===== src/rtl/rep_udec_pkg.sv =====
// Shared types and width helpers for the unary-to-binary decoder.
// Latency: n/a (declarations only).
// Backpressure: n/a.
package rep_udec_pkg;

    // Default geometry: 8-bit result from a 256-sample window.
    localparam int DEF_BITWIDTH = 8;
    localparam int DEF_WINLOG   = 8;

    typedef enum logic {
        IDLE = 1'b0,
        RUN  = 1'b1
    } state_t;

    // Ones counter must hold 0..2^WINLOG inclusive, hence one extra bit.
    function automatic int cntWidth(input int winLog);
        return winLog + 1;
    endfunction

    // Left shift that maps a window count onto the full binary range.
    function automatic int shiftAmt(input int bitWidth, input int winLog);
        return bitWidth - winLog;
    endfunction

    // Largest representable result; bitWidth is expected to stay below 32.
    function automatic int satMax(input int bitWidth);
        return (1 << bitWidth) - 1;
    endfunction

endpackage


===== src/rtl/rep_udec_wincnt.sv =====
// Enabled sample counter for one decode window, with synchronous clear.
// Latency: count updates at the edge after iEn; oTc is combinational.
// Backpressure: none; iEn low simply holds the count.
//
// Ports:
//   iClk, iRst : clock, asynchronous active-high reset
//   iClr       : synchronous clear to zero (wins over iEn)
//   iEn        : count one sample this cycle
//   oTc        : this enabled sample is the last one of the window
module rep_udec_wincnt #(
    parameter int WIDTH = 8
) (
    input  logic iClk,
    input  logic iRst,
    input  logic iClr,
    input  logic iEn,
    output logic oTc
);

    logic [WIDTH-1:0] cnt;

    // Natural wrap at the terminal count re-arms the counter for the next
    // window, so no explicit clear is needed on completion.
    always_ff @(posedge iClk or posedge iRst) begin
        if (iRst) begin
            cnt <= '0;
        end else if (iClr) begin
            cnt <= '0;
        end else if (iEn) begin
            cnt <= cnt + 1'b1;
        end
    end

    assign oTc = iEn && (cnt == {WIDTH{1'b1}});

endmodule


===== src/rtl/rep_udec.sv =====
// Unary-to-binary decoder: counts ones over 2^WINLOG enabled samples, scales to BITWIDTH bits.
// Latency: oBin/oValid registered at the final-sample edge (visible the following cycle).
// Backpressure: none; oValid is a single-cycle pulse the consumer must capture.
//
// Ports:
//   iClk, iRst : clock, asynchronous active-high reset
//   iStart     : begin a window (honoured in IDLE only)
//   iEn        : sample enable; iBit is counted only in RUN with iEn high
//   iClr       : synchronous abort, priority over iStart and completion
//   iBit       : unary bitstream
//   oBin       : last completed result, held until the next completion
//   oValid     : one-cycle pulse marking a new oBin
//   oBusy      : high while a window is in progress
//
// Build option: REP_UDEC_CONTINUOUS_EN keeps the block in RUN after each
// window so back-to-back windows decode without a restart or gap cycle.
module rep_udec
    import rep_udec_pkg::*;
#(
    parameter int BITWIDTH = DEF_BITWIDTH,
    parameter int WINLOG   = DEF_WINLOG
) (
    input  logic                iClk,
    input  logic                iRst,
    input  logic                iStart,
    input  logic                iEn,
    input  logic                iClr,
    input  logic                iBit,
    output logic [BITWIDTH-1:0] oBin,
    output logic                oValid,
    output logic                oBusy
);

    localparam int                CW      = cntWidth(WINLOG);
    localparam int                SHIFT   = shiftAmt(BITWIDTH, WINLOG);
    localparam logic [BITWIDTH-1:0] SAT_MAX = BITWIDTH'(satMax(BITWIDTH));

    state_t         state;
    state_t         stateNxt;
    logic           cntClr;
    logic           cntEn;
    logic           winTc;
    logic           winDone;
    logic [CW-1:0]  onesCnt;
    logic [CW-1:0]  total;
    logic [BITWIDTH:0]   scaled;
    logic [BITWIDTH-1:0] binNxt;

    rep_udec_wincnt #(
        .WIDTH (WINLOG)
    ) uWinCnt (
        .iClk (iClk),
        .iRst (iRst),
        .iClr (cntClr),
        .iEn  (cntEn),
        .oTc  (winTc)
    );

    always_ff @(posedge iClk or posedge iRst) begin
        if (iRst) begin
            state <= IDLE;
        end else begin
            state <= stateNxt;
        end
    end

    always_comb begin
        stateNxt = state;
        cntClr   = 1'b0;
        cntEn    = 1'b0;
        winDone  = 1'b0;
        case (state)
            IDLE: begin
                if (iClr) begin
                    cntClr = 1'b1;
                end else if (iStart) begin
                    stateNxt = RUN;
                    cntClr   = 1'b1;
                end
            end
            RUN: begin
                if (iClr) begin
                    stateNxt = IDLE;
                    cntClr   = 1'b1;
                end else begin
                    cntEn = iEn;
                    if (winTc) begin
                        winDone = 1'b1;
`ifdef REP_UDEC_CONTINUOUS_EN
                        stateNxt = RUN;
`else
                        stateNxt = IDLE;
`endif
                    end
                end
            end
            default: begin
                stateNxt = IDLE;
                cntClr   = 1'b1;
            end
        endcase
    end

    // Ones counter restarts on window entry, abort, and completion; the
    // completion restart is what lets continuous mode start the next window
    // on the very next enabled sample.
    always_ff @(posedge iClk or posedge iRst) begin
        if (iRst) begin
            onesCnt <= '0;
        end else if (cntClr || winDone) begin
            onesCnt <= '0;
        end else if (cntEn) begin
            onesCnt <= onesCnt + CW'(iBit);
        end
    end

    // total is at most 2^WINLOG, so after scaling the only overflow case is
    // exactly 2^BITWIDTH (all-ones window), flagged by the top bit.
    assign total  = onesCnt + CW'(iBit);
    assign scaled = (BITWIDTH + 1)'(total) << SHIFT;
    assign binNxt = scaled[BITWIDTH] ? SAT_MAX : scaled[BITWIDTH-1:0];

    always_ff @(posedge iClk or posedge iRst) begin
        if (iRst) begin
            oBin   <= '0;
            oValid <= 1'b0;
        end else begin
            oValid <= winDone;
            if (winDone) begin
                oBin <= binNxt;
            end
        end
    end

    assign oBusy = (state == RUN);

endmodule


===== config.mk =====
export PLATFORM = asap7
export DESIGN_NAME = rep_udec
export DESIGN_NICKNAME = d
export VERILOG_FILES = /design/src/rtl/rep_udec_pkg.sv /design/src/rtl/rep_udec_wincnt.sv /design/src/rtl/rep_udec.sv
export SDC_FILE = /design/constraint.sdc
export NUM_CORES = 1
export LEC_CHECK = 0
export BUFFER_PORTS_ARGS = -buffer_cell BUFx4_ASAP7_75t_R
export CORE_ASPECT_RATIO = 0.9
export CORE_MARGIN = 2.5
export CORE_UTILIZATION = 64
export CORNER = WC
export DETAILED_ROUTE_END_ITERATION = 6
export PLACE_DENSITY_LB_ADDON = 0.1
export SETUP_SLACK_MARGIN = 15.0
export SYNTH_ARGS = -nofsm -noshare
export SYNTH_HDL_FRONTEND = slang
export SYNTH_SLANG_ARGS = --single-unit

===== constraint.sdc =====
# times in ps, capacitances in fF
create_clock -name iClk -period 840 [get_ports iClk]
set_input_delay 84 -clock iClk [delete_from_list [all_inputs] [get_ports iClk]]
set_output_delay 84 -clock iClk [all_outputs]
set_load 1 [all_outputs]

===== asap7_excerpts/config.mk =====
# From asap7/config.mk (excerpt)
# A value set with ?= is a default, which the design's own settings replace.
export DONT_USE_CELLS          = *x1p*_ASAP7* *xp*_ASAP7*
export DONT_USE_CELLS          += SDF* ICG*
export MIN_ROUTING_LAYER       ?= M2
export MIN_CLK_ROUTING_LAYER   ?= M4
export MAX_ROUTING_LAYER       ?= M7

===== asap7_excerpts/tech.lef =====
# From asap7/lef/asap7_tech_1x_201209.lef (excerpt)
LAYER M2
  TYPE ROUTING ;
  DIRECTION HORIZONTAL ;
  WIDTH 0.018 ;
  PITCH 0.045 0.036 ;
END M2
LAYER M3
  TYPE ROUTING ;
  DIRECTION VERTICAL ;
  PITCH 0.036 ;
  WIDTH 0.018 ;
END M3
LAYER M4
  TYPE ROUTING ;
  DIRECTION HORIZONTAL ;
  PITCH 0.048 ;
  WIDTH 0.024 ;
END M4
LAYER M5
  TYPE ROUTING ;
  DIRECTION VERTICAL ;
  PITCH 0.048 ;
  WIDTH 0.024 ;
END M5
LAYER M6
  TYPE ROUTING ;
  DIRECTION HORIZONTAL ;
  PITCH 0.064 ;
  WIDTH 0.032 ;
END M6
LAYER M7
  TYPE ROUTING ;
  DIRECTION VERTICAL ;
  PITCH 0.064 ;
  WIDTH 0.032 ;
  TYPE ROUTING ;
  DIRECTION VERTICAL ;
END M7
# From asap7/lef/asap7sc7p5t_28_R_1x_220121a.lef (excerpt)
SITE asap7sc7p5t
  CLASS CORE ;
  SIZE 0.054 BY 0.270 ;
END asap7sc7p5t

===== asap7_excerpts/setRC.tcl =====
# From asap7/setRC.tcl (excerpt)
# kohm/um and fF/um, for estimates until the routed wires are extracted.
set_layer_rc -layer M2 -resistance 4.62311E-02 -capacitance 1.84542E-01
set_layer_rc -layer M3 -resistance 3.63251E-02 -capacitance 1.53955E-01
set_layer_rc -layer M4 -resistance 2.03083E-02 -capacitance 1.89434E-01
set_layer_rc -layer M5 -resistance 1.93005E-02 -capacitance 1.71593E-01
set_layer_rc -layer M6 -resistance 1.18619E-02 -capacitance 1.76146E-01
set_layer_rc -layer M7 -resistance 1.25311E-02 -capacitance 1.47030E-01
set_wire_rc -signal -resistance 3.23151E-02 -capacitance 1.73323E-01
set_wire_rc -clock -resistance 5.13971E-02 -capacitance 1.44549E-01

===== asap7_excerpts/cells.lib =====
/* Excerpt of the cell library that the flow read, with its values unchanged. It holds, for a
   selection of cell families, the type with the most total area after synthesis of the first run.
   Some cells of the worst setup path after synthesis of the first run are included. Delay tables
   are given for some arcs of that path. Units and nominal conditions, the same in each file, are
   given once. Other cells, attributes and tables are omitted. */
/* asap7/lib/NLDM/asap7sc7p5t_INVBUF_RVT_SS_nldm_220122.lib.gz */
library (asap7sc7p5t_INVBUF_RVT_SS_nldm_211120) {
  delay_model : table_lookup;
  capacitive_load_unit (1,ff);
  leakage_power_unit : "1pW";
  time_unit : "1ps";
  voltage_unit : "1V";
  nom_temperature : 100;
  nom_voltage : 0.63;
  operating_conditions (PVT_0P63V_100C) {
    process : 1;
    temperature : 100;
    voltage : 0.63;
  }
  lu_table_template (delay_template_7x7_x1) {
    variable_1 : input_net_transition;
    variable_2 : total_output_net_capacitance;
  }
  cell (BUFx3_ASAP7_75t_R) {
    area : 0.08748;
    pin (Y) {
      direction : output;
      function : "A";
      timing () {
        related_pin : "A";
        timing_sense : positive_unate;
        timing_type : combinational;
        cell_fall (delay_template_7x7_x1) {
          index_1 ("5, 10, 20, 40, 80, 160, 320");
          index_2 ("1.44, 2.88, 5.76, 11.52, 23.04, 46.08, 92.16");
          values ( \
            "24.8193, 28.1881, 33.8516, 43.8214, 62.7618, 100.097, 174.548", \
            "26.432, 29.8185, 35.4588, 45.4512, 64.3912, 101.754, 176.216", \
            "30.0864, 33.4763, 39.1304, 49.1311, 68.0859, 105.434, 179.877", \
            "37.0392, 40.4033, 46.0787, 56.0753, 74.8951, 112.239, 186.67", \
            "47.6339, 51.3206, 57.2445, 67.4644, 86.3942, 123.388, 197.774", \
            "61.529, 65.5229, 72.0153, 82.5057, 101.724, 138.992, 212.794", \
            "79.2514, 83.8899, 91.0093, 102.165, 121.673, 158.937, 233.361" \
          );
        }
      }
    }
    pin (A) {
      direction : input;
      capacitance : 0.587707;
      rise_capacitance : 0.587656;
      fall_capacitance : 0.587707;
    }
  }
  cell (INVx1_ASAP7_75t_R) {
    area : 0.04374;
    leakage_power () {
      value : 707.158;
    }
    pin (Y) {
      direction : output;
      function : "!A";
    }
    pin (A) {
      direction : input;
      capacitance : 0.578766;
      rise_capacitance : 0.578766;
      fall_capacitance : 0.578112;
    }
  }
}
/* asap7/lib/NLDM/asap7sc7p5t_OA_RVT_SS_nldm_211120.lib.gz */
library (asap7sc7p5t_OA_RVT_SS_nldm_211120) {
  cell (OA31x2_ASAP7_75t_R) {
    area : 0.2187;
    leakage_power () {
      value : 2575.97;
    }
    pin (Y) {
      direction : output;
      function : "(A1 * B1) + (A2 * B1) + (A3 * B1)";
    }
    pin (A1) {
      direction : input;
      capacitance : 0.82115;
      rise_capacitance : 0.811199;
      fall_capacitance : 0.82115;
    }
    pin (A2) {
      direction : input;
      capacitance : 0.825409;
      rise_capacitance : 0.817764;
      fall_capacitance : 0.825409;
    }
    pin (A3) {
      direction : input;
      capacitance : 1.00409;
      rise_capacitance : 1.00409;
      fall_capacitance : 1.00095;
    }
    pin (B1) {
      direction : input;
      capacitance : 0.466158;
      rise_capacitance : 0.466158;
      fall_capacitance : 0.460457;
    }
  }
}
/* asap7/lib/NLDM/asap7sc7p5t_SEQ_RVT_SS_nldm_220123.lib */
library (asap7sc7p5t_SEQ_RVT_SS_nldm_220123) {
  lu_table_template (delay_template_7x7) {
    variable_1 : input_net_transition;
    variable_2 : total_output_net_capacitance;
  }
  cell (DFFASRHQNx1_ASAP7_75t_R) {
    area : 0.37908;
    leakage_power () {
      value : 4004.39;
    }
    pin (QN) {
      direction : output;
      function : "IQN";
      timing () {
        related_pin : "CLK";
        timing_sense : non_unate;
        timing_type : rising_edge;
        cell_fall (delay_template_7x7) {
          index_1 ("5, 10, 20, 40, 80, 160, 320");
          index_2 ("0.72, 1.44, 2.88, 5.76, 11.52, 23.04, 46.08");
          values ( \
            "80.3453, 89.6984, 103.894, 124.444, 157.11, 215.258, 327.35", \
            "82.1774, 91.5516, 105.75, 126.286, 158.988, 217.08, 329.112", \
            "85.879, 95.2297, 109.433, 129.978, 162.66, 220.817, 332.963", \
            "92.7843, 102.134, 116.347, 136.878, 169.595, 227.733, 339.94", \
            "103.8, 113.186, 127.4, 147.952, 180.674, 238.76, 350.848", \
            "119.48, 128.851, 143.06, 163.615, 196.357, 254.443, 366.515", \
            "141.763, 151.05, 165.217, 185.76, 218.484, 276.574, 388.898" \
          );
        }
      }
    }
    pin (CLK) {
      direction : input;
      capacitance : 0.433982;
      rise_capacitance : 0.433982;
      fall_capacitance : 0.433396;
    }
    pin (D) {
      direction : input;
      capacitance : 0.527811;
      rise_capacitance : 0.527811;
      fall_capacitance : 0.521693;
    }
    pin (RESETN) {
      direction : input;
      capacitance : 0.704025;
      rise_capacitance : 0.704025;
      fall_capacitance : 0.701066;
    }
    pin (SETN) {
      direction : input;
      capacitance : 1.02641;
      rise_capacitance : 1.02641;
      fall_capacitance : 1.0259;
    }
    ff (IQN,IQNN) {
      clear : "!SETN";
      clocked_on : "CLK";
      next_state : "!D";
      preset : "!RESETN";
    }
  }
}
/* asap7/lib/NLDM/asap7sc7p5t_SIMPLE_RVT_SS_nldm_211120.lib.gz */
library (asap7sc7p5t_SIMPLE_RVT_SS_nldm_211120) {
  lu_table_template (delay_template_7x7_x1) {
    variable_1 : input_net_transition;
    variable_2 : total_output_net_capacitance;
  }
  cell (OR5x1_ASAP7_75t_R) {
    area : 0.11664;
    pin (Y) {
      direction : output;
      function : "(A) + (B) + (C) + (D) + (E)";
      timing () {
        related_pin : "D";
        timing_sense : positive_unate;
        timing_type : combinational;
        cell_fall (delay_template_7x7_x1) {
          index_1 ("5, 10, 20, 40, 80, 160, 320");
          index_2 ("0.72, 1.44, 2.88, 5.76, 11.52, 23.04, 46.08");
          values ( \
            "69.546, 76.6316, 87.8139, 105.88, 136.812, 193.92, 305.612", \
            "70.6704, 77.7571, 88.9359, 107.023, 137.926, 195.044, 306.767", \
            "72.6214, 79.7066, 90.896, 108.955, 139.894, 196.992, 308.696", \
            "75.9131, 82.9926, 94.1743, 112.245, 143.154, 200.287, 311.997", \
            "81.584, 88.6694, 99.8168, 117.873, 148.839, 205.947, 317.661", \
            "89.0666, 96.4455, 108.16, 126.682, 158.154, 215.469, 327.197", \
            "99.0578, 106.962, 119.133, 138.457, 170.528, 228.652, 341.015" \
          );
        }
      }
    }
    pin (A) {
      direction : input;
      capacitance : 0.483058;
      rise_capacitance : 0.483058;
      fall_capacitance : 0.480976;
    }
    pin (B) {
      direction : input;
      capacitance : 0.434739;
      rise_capacitance : 0.428503;
      fall_capacitance : 0.434739;
    }
    pin (C) {
      direction : input;
      capacitance : 0.433194;
      rise_capacitance : 0.425076;
      fall_capacitance : 0.433194;
    }
    pin (D) {
      direction : input;
      capacitance : 0.434474;
      rise_capacitance : 0.424912;
      fall_capacitance : 0.434474;
    }
    pin (E) {
      direction : input;
      capacitance : 0.47167;
      rise_capacitance : 0.461119;
      fall_capacitance : 0.47167;
    }
  }
  cell (XNOR2x2_ASAP7_75t_R) {
    area : 0.16038;
    leakage_power () {
      value : 3279.96;
    }
    pin (Y) {
      direction : output;
      function : "(A * B) + (!A * !B)";
    }
    pin (A) {
      direction : input;
      capacitance : 0.902191;
      rise_capacitance : 0.901377;
      fall_capacitance : 0.902191;
    }
    pin (B) {
      direction : input;
      capacitance : 0.858791;
      rise_capacitance : 0.858791;
      fall_capacitance : 0.773648;
    }
  }
}

* Use of the excerpt's cells after synthesis of the first run *
instances and area
  cell                           count  total area (sq um)
  DFFASRHQNx1                    27     10.235
  XNOR2x2                        7      1.123
  OA31x2                         5      1.094
  INVx1                          24     1.050
  OR5x1                          5      0.583
  BUFx3                          2      0.175
  types not in the excerpt (23)  94     9.506
  total                          164    23.765

* Worst setup path after synthesis of the first run, arc by arc *
No wires, ideal clock.

start of the path
  kind = flip-flop to flip-flop
  launch clock arrival = 0.0 ps

arc by arc
  cell         timing arc  edge in and out  input transition (ps)  fanout  output load (fF)  arc delay (ps)  output arrival (ps)
  DFFASRHQNx1  CLK to QN   rise to fall     0.0                    1       1.12              83.7            83.7
  BUFx6f       A to Y      fall to fall     40.5                   8       4.65              37.9            121.6
  OR4x1        A to Y      fall to fall     15.9                   3       1.81              60.6            182.2
  OR5x1        D to Y      fall to fall     34.4                   2       1.18              79.5            261.6
  BUFx3        A to Y      fall to fall     31.4                   10      5.79              43.1            304.8
  BUFx4f       A to Y      fall to fall     26.7                   10      7.94              41.3            346.1
  NAND2x1      B to Y      fall to rise     27.0                   1       0.53              18.1            364.2
  OA21x2       B to Y      rise to rise     26.7                   1       0.53              33.2            397.4

at the end point
  arrival = 397.4 ps
  data required time = 805.8 ps
  slack = 408.4 ps

==> results.txt, run 1 <==
In the synthesized netlist, the number of instances is 164. Dividing the detail-routed wire length by the instance count gives 1.714 um. The first TritonRoute pass finished after 5 iterations. Internal power comes to 24.61 uW. The die outline height is 10.78 um.

The count of buffers added on input and output ports is 15. Power spread over the standard cell area amounts to 1341 nW/um2. The final net count is 208. Buffers added to address setup during post-CTS repair amount to 0.

After synthesis, the cell types taking the most area are DFFASRHQNx1, XNOR2x2, OA31x2, INVx1, NAND2x1. For the H-tree depth, the log shows 1. The initial utilization of the core area, before any placement, comes to 69.07%. VDD sags by at most 553.7 uV.

Among all flip-flop cells after synthesis, the most frequent one is DFFASRHQNx1. The run gives 3 as the number of CTS-inserted buffers. The number of gates resized after CTS was 0. In this run the biggest area consumer among cell types represents 43.07% of the synthesized area. The final count of negative-setup-slack endpoints came out at 0. The leakage power figure is 279.5 nW, and the all-layer global routing usage is 3.999%.

Of the total power, registers draw 54.5%. Total number of yosys warnings: 1. After the first detailed-routing iteration, the DRC count stood at 48. The flow ran to the end, and the final reports show no timing, DRC or antenna violations.

The startpoint-to-endpoint class of the critical path is reg2reg. The logs give 661 um for the global-route wire length before repair and 28 for the pin count of the biggest net entering global routing. The count of pins over their slew limit came out at 0. The post-detailed-route via-to-cell ratio was 6.772. The portion of total power attributed to the clock network was 33.1%; the maximum clock frequency was 1815 MHz. TritonCTS built the clock tree. The critical path goes through OR4x1 > OR5x1 > BUFx2 > NAND2x1 > OA31x2. The mapped netlist covers 23.77 um2. Setup repair after global routing left no endpoint under its margin.

The largest single stage delay on the critical path is 143 ps. The run gives 11.53 uW as the net switching component of the power. Grouping stages by cell kind, the critical path spends the most delay in simple AND/OR/NAND/NOR gates.

Data arrives at the worst endpoint at 601 ps. The slowest stage of the critical path belongs to the cell OR5x1. The finished layout holds 241 standard cells, fillers aside.

Across the routed clock network, the largest skew measured is 8.291 ps. The distinct cell type count after synthesis is 29. The smallest hold slack was 61.93 ps; the number of routed nets with antenna violations was 0. The actual transition at the worst max-transition pin was 183.0 ps; the area enclosed by the die boundary was 123.2 um2. The share of the yosys chip area belonging to registers was 43.07%; the number of antenna repair diodes was 0. The switching share of power was 31.65%; the global placement routability congestion was 0.5225. The clock-pin slew of the registers on the worst-case setup and hold paths works out to 65 ps. Counting every sink on the clock net gives 27.

Averaged over all synthesized cells, the footprint is 0.1449 um2. After layout, the worst path uses 65.60% of the clock period. For this design the top-level I/O count stands at 16.

The area growth from synthesis to layout is 14.30%. The detailed router placed 1632 vias in this run. Number of endpoints with negative hold slack in the final report: 0. Critical path launch point type: a flop. The horizontal extent of the die is 11.42 um. The final critical-path required period is 551.0 ps, and the total of max-cap violations is 0. The largest fanout on the critical path is 15. The fraction of registers with async set or reset after synthesis was 100.0%; the largest buffer count on any clock path was 2. The initialized floorplan defines 20 standard-cell rows. After synthesis the netlist holds a flip-flop and latch count of 27. The worst setup path is captured at a flop. The final HPWL from detailed placement came out at 315.8 um.

The data required time at the worst endpoint was 890 ps. The path category of the worst min-delay check is in2reg. The cell taking the most area after synthesis was DFFASRHQNx1.

The tools report the worst slew slack as a fraction of its limit as 42.82%. The tools report the cell at the root of the clock tree as BUFx2. The logs give 0 for the hold buffer count at cts and 0 for the detailed-route DRC error count.

Summed over all layers, the global routing overflow is 0. For the worst-skew pair, the clock arrives at the later sink with an insertion delay of 74 ps. The core region is 34.41 um2.

Counting tap cells, the placed design contains a total of 237 instances. In the final layout, the share of cells above drive strength 1 is 25.87%. After routing, the total negative slack on setup checks comes to 0 ps.

The combined buffer and inverter count along the critical path is 1, and the power share of the combinational group is 12.4%. The number of global-route vias before repair was 1401; the wire length reported by the detailed router was 413 um.
==> synth_stat cells, drive strengths merged (6+ instances only) <==
library cell and number:
OR2 6, AND4 6, INV 24, AO221 7
NOR2 8, AND3 6, BUF 10, DFFASRHQN 27
XNOR2 7, OR4 8, NAND2 12
==> worst paths after layout <==
kind | start | endpoint | slack (ps) | depth (start not counted)
min in group asynchronous | iRst | oValid | 79 | 3
worst min register to register | oBin[0] | oBin[0] | 103 | 2
max in group asynchronous | iRst | uWinCnt.cnt[3] | 714 | 3
worst max register to register | uWinCnt.cnt[0] | oBin[2] | 289 | 5
worst max-delay path | uWinCnt.cnt[0] | oBin[2] | 289 | 5
worst min-delay path | iStart | oBusy | 62 | 2
==> registers in the layout (all words and copies together) (netlist names) <==
| signal | count |
|---|---|
| onesCnt | 9 |
| oBin | 8 |
| uWinCnt.cnt | 8 |
| oBusy | 1 |
| oValid | 1 |
==> worst reg2reg max path: stages, from the launching register on <==
cell and delay [ps]:
DFFASRHQNx1 141, OR4x1 80, OR5x1 143, BUFx2 92, NAND2x1 29, OA31x2 44
==> placed cells by master (no fill, tap or decap), drive strengths merged <==
cell | Yosys | final
OR2 | 6 | 6
AO21 | 3 | 3
NOR2 | 8 | 8
OA31 | 5 | 5
OR5 | 5 | 5
NAND2 | 12 | 12
AO32 | 2 | 2
NOR3 | 2 | 2
OA21 | 5 | 5
OR4 | 8 | 8
BUF | 10 | 21
DFFASRHQN | 27 | 27
OR3 | 5 | 5
AND5 | 3 | 3
OAI21 | 3 | 3
AO221 | 7 | 7
XNOR2 | 7 | 7
XOR2 | 2 | 2
AND4 | 6 | 6
OA211 | 1 | 1
TIEHI | 1 | 27
AOI21 | 1 | 1
INV | 24 | 24
AND3 | 6 | 6
AND2 | 5 | 5
==> cell families (layout without fill, tap and decap cells) <==
family	count (synthesis)	count (layout)	synth area share (%)
simple gates	66	66	26.99
buf+inv	34	45	8.098
compound gates	27	27	15.58
flops	27	27	43.07
xor+xnor	9	9	6.074
other cells	1	27	0.1840
==> layer usage <==
metal	vias to the layer above	share of wire, %	routed length, um	GRT usage, %
M7	-	0	0	0
M4	7	9.9	41	0.9180
M2	890	41	168	10.00
M1	619	-	-	-
M5	0	1.5	6	0.8524
M6	0	0	0	0
M3	116	47	196	7.520
==> power groups by stage <==
| stage | registers, mW | logic (mW) | clock network (mW) |
|---|---|---|---|
| after floorplan | 0.0203 | 0.00374 | 0 |
| after global placement | 0.0205 | 0.00439 | 0 |
| after detailed placement | 0.0205 | 0.00446 | 0 |
| after CTS | 0.0198 | 0.00446 | 0.0121 |
| after global routing | 0.0199 | 0.00478 | 0.0131 |
| final | 0.0198 | 0.00452 | 0.0121 |
==> per-stage QoR <==
| stage | cell area [um2] | util, % | worst slack [ps] | power, mW |
|---|---|---|---|---|
| 5_1_grt | 27.16 | 78.94 | 269.8 | 0.03771 |
| 3_5_place_dp | 26.87 | 78.09 | 300.3 | 0.02496 |
| 6_report | 27.16 | 78.94 | 289.0 | 0.03642 |
| 2_1_floorplan | 24.90 | - | 408.4 | 0.02401 |
| 4_1_cts | 27.16 | 78.94 | 289.0 | 0.03643 |
| 3_3_place_gp | 26.87 | 78.09 | 311.3 | 0.02487 |
==> cell type report <==
type                       instances  area, um2
multi-input combinational        102      11.56
tie                               27      1.181
fill                             182      7.246
sequential                        27      10.24
tap                               40      1.166
inverter                          24      1.050
clock buffer                       4     0.2916
timing repair buffer              17      1.677
(Power assumes the default switching activity.)
==> inputs of run 2 (changes only) <==
--- a/config.mk
+++ b/config.mk
@@ -8,7 +8,7 @@
 export BUFFER_PORTS_ARGS = -buffer_cell BUFx4_ASAP7_75t_R
 export CORE_ASPECT_RATIO = 0.9
 export CORE_MARGIN = 2.5
-export CORE_UTILIZATION = 64
+export CORE_UTILIZATION = 59
 export CORNER = WC
 export DETAILED_ROUTE_END_ITERATION = 6
 export PLACE_DENSITY_LB_ADDON = 0.1
==> constraint.sdc (replaced) <==
# times in ps, capacitances in fF
create_clock -name iClk -period 511 [get_ports iClk]
set_input_delay 51.1 -clock iClk [delete_from_list [all_inputs] [get_ports iClk]]
set_output_delay 51.1 -clock iClk [all_outputs]
set_load 1 [all_outputs]
==> results.txt, run 2 (same netlist as run 1, synthesis figures left out) <==
The number of fillers in the final layout is 196 (+7.7%), and the number of instances resized during post-cts repair is 0 (unchanged). Sum of negative setup slack: 0 ps (unchanged). The startpoint-to-endpoint class of the critical path is reg2reg. The number of endpoints with negative hold slack in the final report is 0 (unchanged), and the area enclosed by the die boundary is 128.8 um2 (+4.6%). The number of routed nets with antenna violations was 0 (unchanged).

The count of placed standard cells in the final layout, fillers left out was 244 (+1.2%). Die outline height: 11.02 um (+2.2%). The number of cells on the critical path is 5 (unchanged). The tools report the all-layer global routing usage as 4.073% (+0.074 points). The ratio of total power to cell area is 2399 nW/um2 (+79%). The number of DRC violations after detailed-routing iteration 0 came out at 53 (+10%). The detailed-route DRC error count was 0 (unchanged).

The run gives 2 (unchanged) as the largest buffer count on any clock path. Final cycle utilization of the critical path: 87.88% (+22 points). The clock latency on the worst-skew pair came out at 77 ps (+3 ps). The arrival time at the worst endpoint is 527 ps (-74 ps), and the hold buffer count at cts is 0 (unchanged). The maximum clock frequency was 2227 MHz (+23%). The category of the worst setup path capture point is a flop. TritonCTS built the clock tree. The global-route wire length before repair was 716 um (+8.3%).

The largest fanout on the critical path works out to 29 (+14). The wire length reported by the detailed router is 431 um (+4.4%). The run gives 0 (unchanged) as the total global routing overflow.

The tools report the total of max-cap violations as 0 (unchanged). The largest registers in the layout are onesCnt x9, oBin x8, uWinCnt.cnt x8. The run gives 0 (unchanged) as the final count of negative-setup-slack endpoints.

The flow ran to the end, and the final reports show no timing, DRC or antenna violations. The number of CTS-inserted buffers came out at 3 (unchanged). The H-tree depth was 1 (unchanged); the detailed-routing iteration count for the pre-antenna-repair pass was 3 (-2).

The detail-routed net length per standard cell is 1.766 um (+3.1%), and the cell row count is 21 (+5.0%). The smallest hold slack is 11.88 ps (-50.05 ps), and the total number of clock tree sinks is 27 (unchanged). The signal on the critical path passes through OR4x1 > OR5x1 > BUFx5 > AND5x1 > AO221x1.

The fraction of final layout cells with drive strength greater than 1 is 26.24% (+0.37 points). The logs give 1447 (+3.3%) for the number of global-route vias before repair and 209 (+0.48%) for the final net count. Setup repair after global routing left no endpoint under its margin. The slowest stage cell on the critical path was DFFASRHQNx1.

The total number of vias is 1634 (+0.12%), and the leakage power figure is 285.7 nW (+2.2%). The critical path launch point type was a flop. The clock-pin slew of the registers on the worst-case setup and hold paths was 71 ps (+7 ps). The post-detailed-route via-to-cell ratio works out to 6.697 (-1.1%). The register ranked first by flip-flop count is onesCnt.

The data required time at the worst endpoint was 589 ps (-302 ps); the flip-flop count of the largest register, all copies and words added was 9 (unchanged). The top cell types in the final layout, fill and taps aside, are DFFASRHQNx1, TIEHIx1, INVx1, BUFx4, NAND2x1. The register-to-register setup slack was 62 ps (-227 ps); the largest stage delay on the critical path was 130 ps (-14 ps).

The number of buffers added on ports was 15 (unchanged); the starting density of the core was 63.10% (-6.0 points). The tools report the final HPWL from detailed placement as 326.3 um (+3.3%). Footprint of the multi-input gates: 11.56 um2 (unchanged). The number of I/O pins is 16 (unchanged), and the worst slew slack as a fraction of its limit is 48.09% (+5.3 points). The area growth from synthesis to layout is 15.58%. Total core area: 37.66 um2 (+9.4%). For the worst-case vdd ir drop, the log shows 986.2 uV (+78%). The path class of the tightest hold or removal check is in2async. The run gives 240 (+1.3%) as the instance count after placement with tap cells included. For the number of antenna repair diodes, the log shows 0 (unchanged). For the worst-case clock skew, the log shows 8.056 ps (-0.2351 ps). Number of cells traversed by the worst register-to-register path: 5 (unchanged). The cell sitting at the root of the clock tree is a BUFx2.

The count of pins over their slew limit came out at 0 (unchanged). Actual transition at the worst max-transition pin: 166.1 ps (-16.87 ps). The tools report the footprint of the flip-flops and latches as 10.24 um2 (unchanged). For the global placement routability congestion, the log shows 0.5127 (-1.9%).

The family of cells with the greatest summed delay on the critical path was simple AND/OR/NAND/NOR gates. The pin count of the biggest net entering global routing is 30 (+7.1%). Buffers inserted during post-CTS setup optimization: 0 (unchanged). Final critical-path required period: 449.1 ps (-102.0 ps). The horizontal extent of the die works out to 11.69 um (+2.3%).

The combined buffer and inverter count along the critical path was 1 (unchanged).
[run 2: worst register-to-register path: cells and delay by family, from the launching register on]
kind,cells,stage delay [ps]
compound gates,1,46
flops,1,130
simple gates,3,213
buf+inv,1,62
[run 2: through the flow]
step                instance area [um2]  setup slack, ps  power, mW  util (%)
floorplan                         24.90            79.40    0.03930         -
global placement                  27.05            81.77    0.04087     71.82
detailed placement                27.05            75.53    0.04100     71.82
CTS                               27.47            66.44    0.06611     72.94
global route                      27.47            50.33    0.06770     72.94
finish                            27.47            61.95    0.06590     72.94
[run 2: path summary, 6_finish.rpt]
kind	start	endpoint
hold reg to reg	oBin[0]	oBin[0]
setup reg to reg	uWinCnt.cnt[1]	onesCnt[1]
min in group iClk	iClr	uWinCnt.cnt[4]
max in group asynchronous	iRst	onesCnt[2]
hold / removal	iRst	oBin[6]
setup / recovery	uWinCnt.cnt[1]	onesCnt[1]
[run 2: layout make-up]
type                    instances  share of cell area (%)
clock buffers                   4                   1.539
inverters                      24                   3.822
multi-input cells             102                   42.09
flip-flops and latches         27                   37.26
well taps                      42                   4.459
tie cells                      27                   4.299
repair buffers                 18                   6.529
[run 2: routing by layer]
metal | share of wire (%) | routed length, um | GRT usage, % | up-vias
M1 | - | - | - | 621
M2 | 38 | 164 | 9.872 | 898
M3 | 48 | 208 | 7.620 | 109
M4 | 13 | 55 | 1.639 | 6
M5 | 0.70 | 3 | 0.6604 | 0
M6 | 0 | 0 | 0 | 0
M7 | 0 | 0 | 0 | -
[run 2: report_power, final]
| group | switching [mW] | internal (mW) |
|---|---|---|
| clock network | 0.0147 | 0.0112 |
| registers | 0.000517 | 0.0318 |
| logic | 0.00489 | 0.00248 |
==> inputs of run 3 (changes only) <==
--- a/config.mk
+++ b/config.mk
@@ -10,6 +10,7 @@
 export CORE_MARGIN = 2.5
 export CORE_UTILIZATION = 59
 export CORNER = WC
+export CTS_BUF_LIST = BUFx16f_ASAP7_75t_R
 export DETAILED_ROUTE_END_ITERATION = 6
 export PLACE_DENSITY_LB_ADDON = 0.1
 export SETUP_SLACK_MARGIN = 15.0
==> results.txt, run 3 (same netlist as run 1, synthesis figures left out) <==
The post-detailed-route via-to-cell ratio works out to 6.857 (+2.4%). The worst-case vdd ir drop is 1775 uV (+80%), and the register-to-register setup slack is 68 ps (+6 ps). Sum of negative setup slack: 0 ps (unchanged). The run gives 27 (unchanged) as the total number of clock tree sinks. The flow ran to the end, and the final reports show no timing, DRC or antenna violations. TritonCTS built the clock tree.

The logs give 0.5127 (unchanged) for the global placement routability congestion and 0 (unchanged) for the total of max-cap violations. The startpoint identified for the worst register-to-register timing path is uWinCnt.cnt[1]. The H-tree depth came out at 1 (unchanged).

Setup repair after global routing left no endpoint under its margin. For the number of antenna repair diodes, the log shows 0 (unchanged). The die outline height was 11.02 um (unchanged); the number of CTS-inserted buffers was 3 (unchanged).

The run gives 0 (unchanged) as the count of pins over their slew limit. The tools report the leakage power figure as 300.6 nW (+5.2%). The horizontal extent of the die was 11.69 um (unchanged); the buffers inserted during post-CTS setup optimization was 0 (unchanged). The tools report the destination of the worst register-to-register timing path as onesCnt[1].

STA classifies the critical path endpoint as a flop. The worst-case clock skew was 2.364 ps (-5.692 ps); the total global routing overflow was 0 (unchanged). The final critical-path required period is 443.4 ps (-5.634 ps), and the area enclosed by the die boundary is 128.8 um2 (unchanged).

The maximum clock frequency was 2255 MHz (+1.3%). Arrival time at the worst endpoint: 486 ps (-41 ps). The fraction of final layout cells with drive strength greater than 1 was 26.24% (unchanged); the final HPWL from detailed placement was 326.3 um (unchanged). For the data required time at the worst endpoint, the log shows 554 ps (-35 ps). For the net switching component of the power, the log shows 22.88 uW (+14%). Final cycle utilization of the critical path: 86.78% (-1.1 points).

Startpoint-to-endpoint class of the critical path: reg2reg. The logs give 3 (unchanged) for the detailed-routing iteration count for the pre-antenna-repair pass and 21 (unchanged) for the cell row count. The detail-routed net length per standard cell was 1.783 um (+0.93%); the final count of negative-setup-slack endpoints was 0 (unchanged). The actual transition at the worst max-transition pin is 168.2 ps (+2.093 ps), and the number of buffers added on ports is 15 (unchanged). The largest buffer count on any clock path is 2 (unchanged).

The ratio of total power to cell area was 3213 nW/um2 (+34%); the switching share of power was 25.36% (-5.1 points). The tools report the cell at the root of the clock tree as BUFx16f. The number of I/O pins is 16 (unchanged). Number of fillers in the final layout: 186 (-5.1%). The run gives 1453 (+0.41%) as the number of global-route vias before repair. The tightest min-delay check is of the in2async type.

The tools report the internal power summed over all cells as 67.01 uW (+47%). The detailed-route DRC error count is 0 (unchanged), and the area added between synthesis and finish is 18.10%. The portion of total power attributed to the clock network is 55.1% (+16 points), and the pin count of the biggest net entering global routing is 30 (unchanged). The utilization after layout was 74.53% (+1.6 points); the clock-pin slew of the registers on the worst-case setup and hold paths was 17 ps (-54 ps). Starting density of the core: 63.10% (unchanged).

The all-layer global routing usage was 4.063% (-0.010 points). Total number of vias: 1673 (+2.4%). Flip-flop count of the largest register, all copies and words added: 9 (unchanged).

The tools report the number of endpoints with negative hold slack in the final report as 0 (unchanged). The global-route wire length before repair was 715 um (-0.14%); the largest fanout on the critical path was 29 (unchanged). The logs give 67.58 ps (+5.634 ps) for the setup slack after layout and 8.4% (-3.1 points) for the power share of the combinational group.

The worst slew slack as a fraction of its limit is 47.44% (-0.65 points). The total core area was 37.66 um2 (unchanged); the wire length reported by the detailed router was 435 um (+0.93%). The smallest hold slack is 54.03 ps (+42.14 ps), and the portion of total power attributed to sequential cells is 36.5% (-13 points). The register ranked first by flip-flop count was onesCnt. The library cells used most frequently in the layout, excluding fill and tap cells, are DFFASRHQNx1, TIEHIx1, INVx1, BUFx4, NAND2x1. The setup slack after placement was 75.53 ps (unchanged); the number of cells traversed by the worst register-to-register path was 5 (unchanged).

The logs give 0 (unchanged) for the number of instances resized during post-cts repair and 0 (unchanged) for the hold buffer count at cts. Number of routed nets with antenna violations: 0 (unchanged). The largest registers in the layout are onesCnt x9, oBin x8, uWinCnt.cnt x8. STA classifies the critical path startpoint as a flop. The clock latency on the worst-skew pair is 52 ps (-25 ps), and the final net count is 209 (unchanged). The number of DRC violations after detailed-routing iteration 0 is 60 (+13%).
[run 3: critical path, cell delays in order, from the launching register on]
cell and delay [ps]:
DFFASRHQNx1 113, OR4x1 77, OR5x1 76, BUFx5 63, AND5x1 54, AO221x1 46
[run 3: layout make-up]
type / instances / area, um2 / area share [%]
Tie cell: 27 / 1.181 / 4.208
Timing Repair Buffer: 18 / 1.793 / 6.390
Tap cell: 42 / 1.225 / 4.364
Clock buffer: 3 / 0.9623 / 3.429
Clock inverter: 1 / 0.05832 / 0.2078
Sequential cell: 27 / 10.24 / 36.47
Multi-Input combinational cell: 102 / 11.56 / 41.19
Inverter: 24 / 1.050 / 3.740
[run 3: through the flow]
| step | std cells | cell area [um2] | power, mW |
|---|---|---|---|
| global route | 244 | 28.07 | 0.09176 |
| floorplan | 190 | 24.90 | 0.03930 |
| detailed placement | 240 | 27.05 | 0.04100 |
| global placement | 240 | 27.05 | 0.04087 |
| finish | 244 | 28.07 | 0.09019 |
| CTS | 244 | 28.07 | 0.09011 |
[run 3: worst max-delay path by stage]
stage               cells past startpoint            from         end
floorplan                               7  uWinCnt.cnt[0]     oBin[0]
global placement                        5  uWinCnt.cnt[1]  onesCnt[1]
detailed placement                      5  uWinCnt.cnt[1]  onesCnt[1]
CTS                                     5  uWinCnt.cnt[1]  onesCnt[1]
global route                            5  uWinCnt.cnt[1]  onesCnt[1]
finish                                  5  uWinCnt.cnt[1]  onesCnt[1]
[run 3: per-layer routing]
| metal | GRT usage [%] | vias up | share of wire (%) | wire length [um] |
|---|---|---|---|---|
| M7 | 0 | - | 0 | 0 |
| M6 | 0 | 0 | 0 | 0 |
| M5 | 0.7547 | 0 | 0.92 | 4 |
| M4 | 1.608 | 7 | 12 | 53 |
| M3 | 7.480 | 102 | 48 | 207 |
| M2 | 9.929 | 943 | 39 | 170 |
| M1 | - | 621 | - | - |
[run 3: power groups by stage]
stage                     clock network, mW  registers, mW  logic [mW]
final                                0.0497         0.0329     0.00758
after floorplan                           0         0.0333     0.00602
after global routing                 0.0508         0.0329     0.00804
after global placement                    0         0.0335     0.00739
after detailed placement                  0         0.0335     0.00750
after CTS                            0.0497         0.0329     0.00753
